==> src/rtl/pipe_mem_pkg.sv <==
// Shared types for the IF/MEM memory arbiter: FSM states,
// grant owner and default address/data widths.
package pipe_mem_pkg;

    localparam int ADDR_W_DEF = 32;
    localparam int DATA_W_DEF = 32;

    typedef enum logic [2:0] {
        IDLE,
        IF_WAIT,
        D0_WAIT,
        D1_WAIT,
        EXC
    } state_e;

    typedef enum logic {
        GRANT_IF,
        GRANT_D
    } grant_e;

endpackage

==> src/rtl/sat_counter.sv <==
// Saturating up-counter used for arbiter stall statistics.
// Ports: clk, reset (async, active-low), inc (count enable), count.
module sat_counter #(
    parameter int W = 32
) (
    input  logic         clk,
    input  logic         reset,
    input  logic         inc,
    output logic [W-1:0] count
);

    logic [W-1:0] count_q;
    logic [W-1:0] count_d;

    always_comb begin
        count_d = count_q;
        if (inc && (count_q != '1)) begin
            count_d = count_q + W'(1);
        end
    end

    always_ff @(posedge clk or negedge reset) begin
        if (!reset) begin
            count_q <= '0;
        end else begin
            count_q <= count_d;
        end
    end

    assign count = count_q;

endmodule

==> src/rtl/pipe_mem_arbiter.sv <==
// Arbiter sharing one synchronous-read memory between fetch (IF) and
// data (MEM) requesters; sequences LW/SW and two-beat LDW/SDW.
// Ports: clk, reset (async active-low); if_req/if_addr -> if_ack/if_rdata;
// d_req/d_we/d_double/d_rd_odd/d_addr/d_wdata0/1 -> d_ack/d_exception/
// d_rdata0/1; mem_en/mem_we/mem_addr/mem_wdata <- mem_rdata.
// Optional ARB_PERF_CNT_EN adds perf_if_wait/perf_d_wait stall counters.
module pipe_mem_arbiter
    import pipe_mem_pkg::*;
#(
    parameter int ADDR_W = ADDR_W_DEF,
    parameter int DATA_W = DATA_W_DEF
) (
    input  logic              clk,
    input  logic              reset,
    input  logic              if_req,
    input  logic [ADDR_W-1:0] if_addr,
    output logic              if_ack,
    output logic [DATA_W-1:0] if_rdata,
    input  logic              d_req,
    input  logic              d_we,
    input  logic              d_double,
    input  logic              d_rd_odd,
    input  logic [ADDR_W-1:0] d_addr,
    input  logic [DATA_W-1:0] d_wdata0,
    input  logic [DATA_W-1:0] d_wdata1,
    output logic              d_ack,
    output logic              d_exception,
    output logic [DATA_W-1:0] d_rdata0,
    output logic [DATA_W-1:0] d_rdata1,
    output logic              mem_en,
    output logic              mem_we,
    output logic [ADDR_W-1:0] mem_addr,
    output logic [DATA_W-1:0] mem_wdata,
    input  logic [DATA_W-1:0] mem_rdata
`ifdef ARB_PERF_CNT_EN
    ,
    output logic [31:0]       perf_if_wait,
    output logic [31:0]       perf_d_wait
`endif
);

    state_e            state_q, state_d;
    grant_e            last_grant_q, last_grant_d;
    logic [DATA_W-1:0] d_rdata0_q, d_rdata0_d;
    logic [DATA_W-1:0] d_rdata1_q, d_rdata1_d;
    logic              d_win;

    always_comb begin
        state_d      = state_q;
        last_grant_d = last_grant_q;
        d_rdata0_d   = d_rdata0_q;
        d_rdata1_d   = d_rdata1_q;
        mem_en       = 1'b0;
        mem_we       = 1'b0;
        mem_addr     = '0;
        mem_wdata    = '0;
        if_ack       = 1'b0;
        d_ack        = 1'b0;
        d_exception  = 1'b0;
        // Data wins when alone, or on a tie when fetch had the last grant.
        d_win = d_req && (!if_req || (last_grant_q == GRANT_IF));

        unique case (state_q)
            IDLE: begin
                if (d_win) begin
                    last_grant_d = GRANT_D;
                    if (d_double && d_rd_odd) begin
                        state_d = EXC;
                    end else begin
                        mem_en    = 1'b1;
                        mem_we    = d_we;
                        mem_addr  = d_addr;
                        mem_wdata = d_wdata0;
                        state_d   = D0_WAIT;
                    end
                end else if (if_req) begin
                    last_grant_d = GRANT_IF;
                    mem_en       = 1'b1;
                    mem_addr     = if_addr;
                    state_d      = IF_WAIT;
                end
            end
            IF_WAIT: begin
                if_ack  = 1'b1;
                state_d = IDLE;
            end
            D0_WAIT: begin
                if (!d_we) begin
                    d_rdata0_d = mem_rdata;
                end
                if (d_double) begin
                    // Second beat wraps naturally at the top of the space.
                    mem_en    = 1'b1;
                    mem_we    = d_we;
                    mem_addr  = d_addr + ADDR_W'(1);
                    mem_wdata = d_wdata1;
                    state_d   = D1_WAIT;
                end else begin
                    d_ack   = 1'b1;
                    state_d = IDLE;
                end
            end
            D1_WAIT: begin
                if (!d_we) begin
                    d_rdata1_d = mem_rdata;
                end
                d_ack   = 1'b1;
                state_d = IDLE;
            end
            EXC: begin
                d_ack       = 1'b1;
                d_exception = 1'b1;
                state_d     = IDLE;
            end
            default: begin
                state_d = IDLE;
            end
        endcase
    end

    always_ff @(posedge clk or negedge reset) begin
        if (!reset) begin
            state_q      <= IDLE;
            last_grant_q <= GRANT_IF;
            d_rdata0_q   <= '0;
            d_rdata1_q   <= '0;
        end else begin
            state_q      <= state_d;
            last_grant_q <= last_grant_d;
            d_rdata0_q   <= d_rdata0_d;
            d_rdata1_q   <= d_rdata1_d;
        end
    end

    assign if_rdata = mem_rdata;
    assign d_rdata0 = d_rdata0_q;
    assign d_rdata1 = d_rdata1_q;

`ifdef ARB_PERF_CNT_EN
    sat_counter #(.W(32)) u_perf_if (
        .clk   (clk),
        .reset (reset),
        .inc   (if_req && !if_ack),
        .count (perf_if_wait)
    );

    sat_counter #(.W(32)) u_perf_d (
        .clk   (clk),
        .reset (reset),
        .inc   (d_req && !d_ack),
        .count (perf_d_wait)
    );
`endif

endmodule

==> config.mk <==
export PLATFORM = asap7
export DESIGN_NAME = pipe_mem_arbiter
export DESIGN_NICKNAME = d
export VERILOG_FILES = /design/src/rtl/pipe_mem_pkg.sv /design/src/rtl/sat_counter.sv /design/src/rtl/pipe_mem_arbiter.sv
export SDC_FILE = /design/constraint.sdc
export NUM_CORES = 1
export LEC_CHECK = 0
export CAP_MARGIN = 20
export CORE_ASPECT_RATIO = 1.1
export CORE_MARGIN = 1.2
export CORE_UTILIZATION = 52
export CORNER = TC
export DETAILED_ROUTE_END_ITERATION = 6
export DONT_BUFFER_PORTS = 1
export HOLD_SLACK_MARGIN = 5.0
export PLACE_DENSITY = 0.7
export SLEW_MARGIN = 20
export SYNTH_ARGS = -nofsm -noshare
export SYNTH_HDL_FRONTEND = slang
export SYNTH_SLANG_ARGS = --single-unit
==> constraint.sdc <==
# times in ps, capacitances in fF
create_clock -name clk -period 390 [get_ports clk]
set_input_delay 19.5 -clock clk [delete_from_list [all_inputs] [get_ports clk]]
set_output_delay 19.5 -clock clk [all_outputs]
set_load 5 [all_outputs]
==> reports/qor.csv <==
metric;value;unit
outcome;finished clean;
rows;44;
grt_busiest_layer;M3;
portBuffers;0;
clkLatencyLatePin;61;ps
synth_comb_area_leader;compound AO/OA/AOI/OAI gates;
vias;6381;
seq_area_frac_synth;36.79;%
synthXorXnorAreaFrac;0;%
grt_pass1_wl;3088;um
instances_no_fill;842;
synth_compound_area_share;26.45;%
cts_sinks;68;
max-vdd-ir-drop;0.007795;V
crit_arrival;361;ps
p_per_area;17600;nW/um2
antenna_left;0;
rsz0062_at_grt;false;
cp-start-kind;flip-flop;
synth_top_area_cell;DFFASRHQNx1;
finalMaxSlewViolations;0;
syn_inst;588;
gr-usage-all-layers;11.94;%
wl;2032;um
drt-initial-drc-count;233;
cts_tree;built;
n_antenna_cell;0;
design_area;83.75;um2
cts_root_buf;BUFx4;
yosys_warnings;1;
crit_path_end_kind;output pin;
syn_to_final_growth;19.52;%
h-tree-depth;3;
dp.cells;682;
fin_skew;3.864;ps
dpl_cell_area;71.21;um2
avgRoutedWirePerCell;2.413;um
synth_simple_gate_area_share;22.70;%
fin_tns_setup;0;ps
gr-usage-m3;23.13;%
use_m2;22.58;%
setup_viol;0;
drc;0;
synth-seq-cells;68;
max_freq;2626;MHz
start_util;53.54;%
drive_gt1_share;26.92;%
synth_fa_ha_area_share;0;%
crit_type;flip-flop to output pin;
hold_path_class;input pin to flip-flop;
timing.max_cap.violations;0;
critPathMaxStageDelay;72;ps
period_needed;380.8;ps
path_cells;INVx1 -> AND4x1 -> BUFx6f -> AND5x1 -> AO21x1 -> AO221x1;
synth_area_per_cell;0.1192;um2
syn-cell-area;70.07;um2
grt_pass1_vias;6131;
cp.required;371;ps
worstMarginPinSlew;168.3;ps
synth_area_leaders;DFFASRHQNx1, AO21x1, NOR2x1, AO32x1, BUFx2;
post-route-period-util;97.64;%
ioPinCount;332;
coreArea;130.9;um2
die_x;13.47;um
use_m4;7.912;%
power_leakage;56.74;nW
maxSlewHeadroom;47.40;%
cp_slowest_cell;DFFASRHQNx1;
clk_pin_slew;23;ps
grt_max_degree;69;
overflow;0;
yosysTopAreaCellShare;36.79;%
fin_nets;916;
path_max_fanout;66;
numCtsBuffers;9;
synth.distinct_cells;31;
post-dp-hpwl;1457;um
ctsLongestPathBuffers;2;
routabilityCongestion;0.6041;
dr.pass1.iters;4;
die_h;14.58;um
die-area;196.3;um2
finalHoldViolations;0;
via_per_inst;7.578;
[logic make-up after synthesis]
kind of cell           count (synthesis)
buffers and inverters                172
DFF                                   68
and+or+nand+nor                      169
AOI/OAI and AO/OA                    178
other                                  1
[power by group]
| part | switching, mW | internal, mW | leakage [nW] |
|---|---|---|---|
| Sequential | 0.0814 | 0.357 | 11.8 |
| Combinational | 0.577 | 0.311 | 42.7 |
| Clock | 0.0768 | 0.0707 | 2.19 |
| Total | 0.735 | 0.739 | 56.7 |
[worst paths after layout]
path,cells after the start,slack (ps),endpoint,from
max reg2reg,8,65,d_rdata1[1],state_q[1]
min in group asynchronous,4,11,d_rdata0[21],reset
min reg2reg,2,77,d_rdata0[13],d_rdata0[13]
max in group asynchronous,4,332,last_grant_q,reset
min,4,11,d_rdata1[29],mem_rdata[29]
max,6,9,mem_addr[29],state_q[1]
[worst max-delay path: cells and delay by family (launching register included)]
family                 cells  cell delay [ps]
buffers and inverters      2               52
AND/OR/NAND/NOR            2               89
flip-flops                 1               72
AO/OA/AOI/OAI              2               59
[state kept, by name, summed over array words and instances, names as in the netlist]
name          cells
state_q           3
last_grant_q      1
d_rdata1         32
d_rdata0         32
[cell type report]
| type | instances | area (um2) |
|---|---|---|
| Sequential cell | 68 | 25.78 |
| Clock buffer | 12 | 1.400 |
| Fill cell | 627 | 47.12 |
| Tap cell | 88 | 2.566 |
| Inverter | 100 | 4.374 |
| Clock inverter | 4 | 0.3645 |
| Tie cell | 68 | 2.974 |
| Multi-Input combinational cell | 347 | 34.44 |
| Timing Repair Buffer | 155 | 11.85 |
[cells in the final DEF (no fill, tap or decap), types with 2 or more instances in the layout]
cell type    count
BUFx2          140
INVx1          100
AO21x1          92
NOR2x1          68
DFFASRHQNx1     68
TIEHIx1         68
AO32x1          46
AND3x1          29
AND4x1          16
AND5x1          15
NAND2x1         13
OAI21x1         13
AND2x2          11
BUFx3           11
AO221x1         10
BUFx4            9
OR3x1            5
AOI21x1          5
OA211x2          4
OR2x2            4
AND4x2           3
OA21x2           3
AO221x2          2
BUFx10           2
INVx5            2
BUFx8            2
BUFx6f           2
[per-layer routing]
metal / vias to the layer above / wire length [um]
M1: 2272 / -
M2: 3199 / 568
M3: 701 / 933
M4: 209 / 366
M5: 0 / 163
M6: 0 / 0
M7: - / 0
[synthesized netlist by cell type]
cell type and count:
INVx1 100, AO21x1 92, DFFASRHQNx1 68, NOR2x1 68, BUFx2 67, AO32x1 46
AND3x1 29, AND4x1 16, AND5x1 15, NAND2x1 13, OAI21x1 13, AND2x2 11
AO221x1 10, AOI21x1 5, OR3x1 5, OA211x2 4, OR2x2 4, AND4x2 3
BUFx3 3, OA21x2 3, AO221x2 2, BUFx6f 2, AND3x2 1, AND5x2 1
AO211x2 1, AO21x2 1, AO22x1 1, NAND2x2 1, NAND3x1 1, OR4x1 1
TIEHIx1 1
[per-stage QoR]
step / hold slack (ps) / setup WS (ps) / util (%) / power [mW]
detailed placement: -0.4225 / 61.02 / 54.41 / 1.230
finish: 10.63 / 9.215 / 63.99 / 1.474
global route: 6.189 / 1.463 / 63.99 / 1.519
CTS: 7.240 / 1.386 / 63.91 / 1.466
global placement: -0.3543 / 63.35 / 54.41 / 1.222
floorplan: -1.663 / 102.7 / - / 1.192
[what timing repair did]
action | in CTS | in global routing
hold buffers | 141 | 0
endpoints found under the hold margin | 134 | 0
setup buffers | 2 | 1
setup endpoints to repair | 9 | 14
Power figures use the tool's default switching activity.
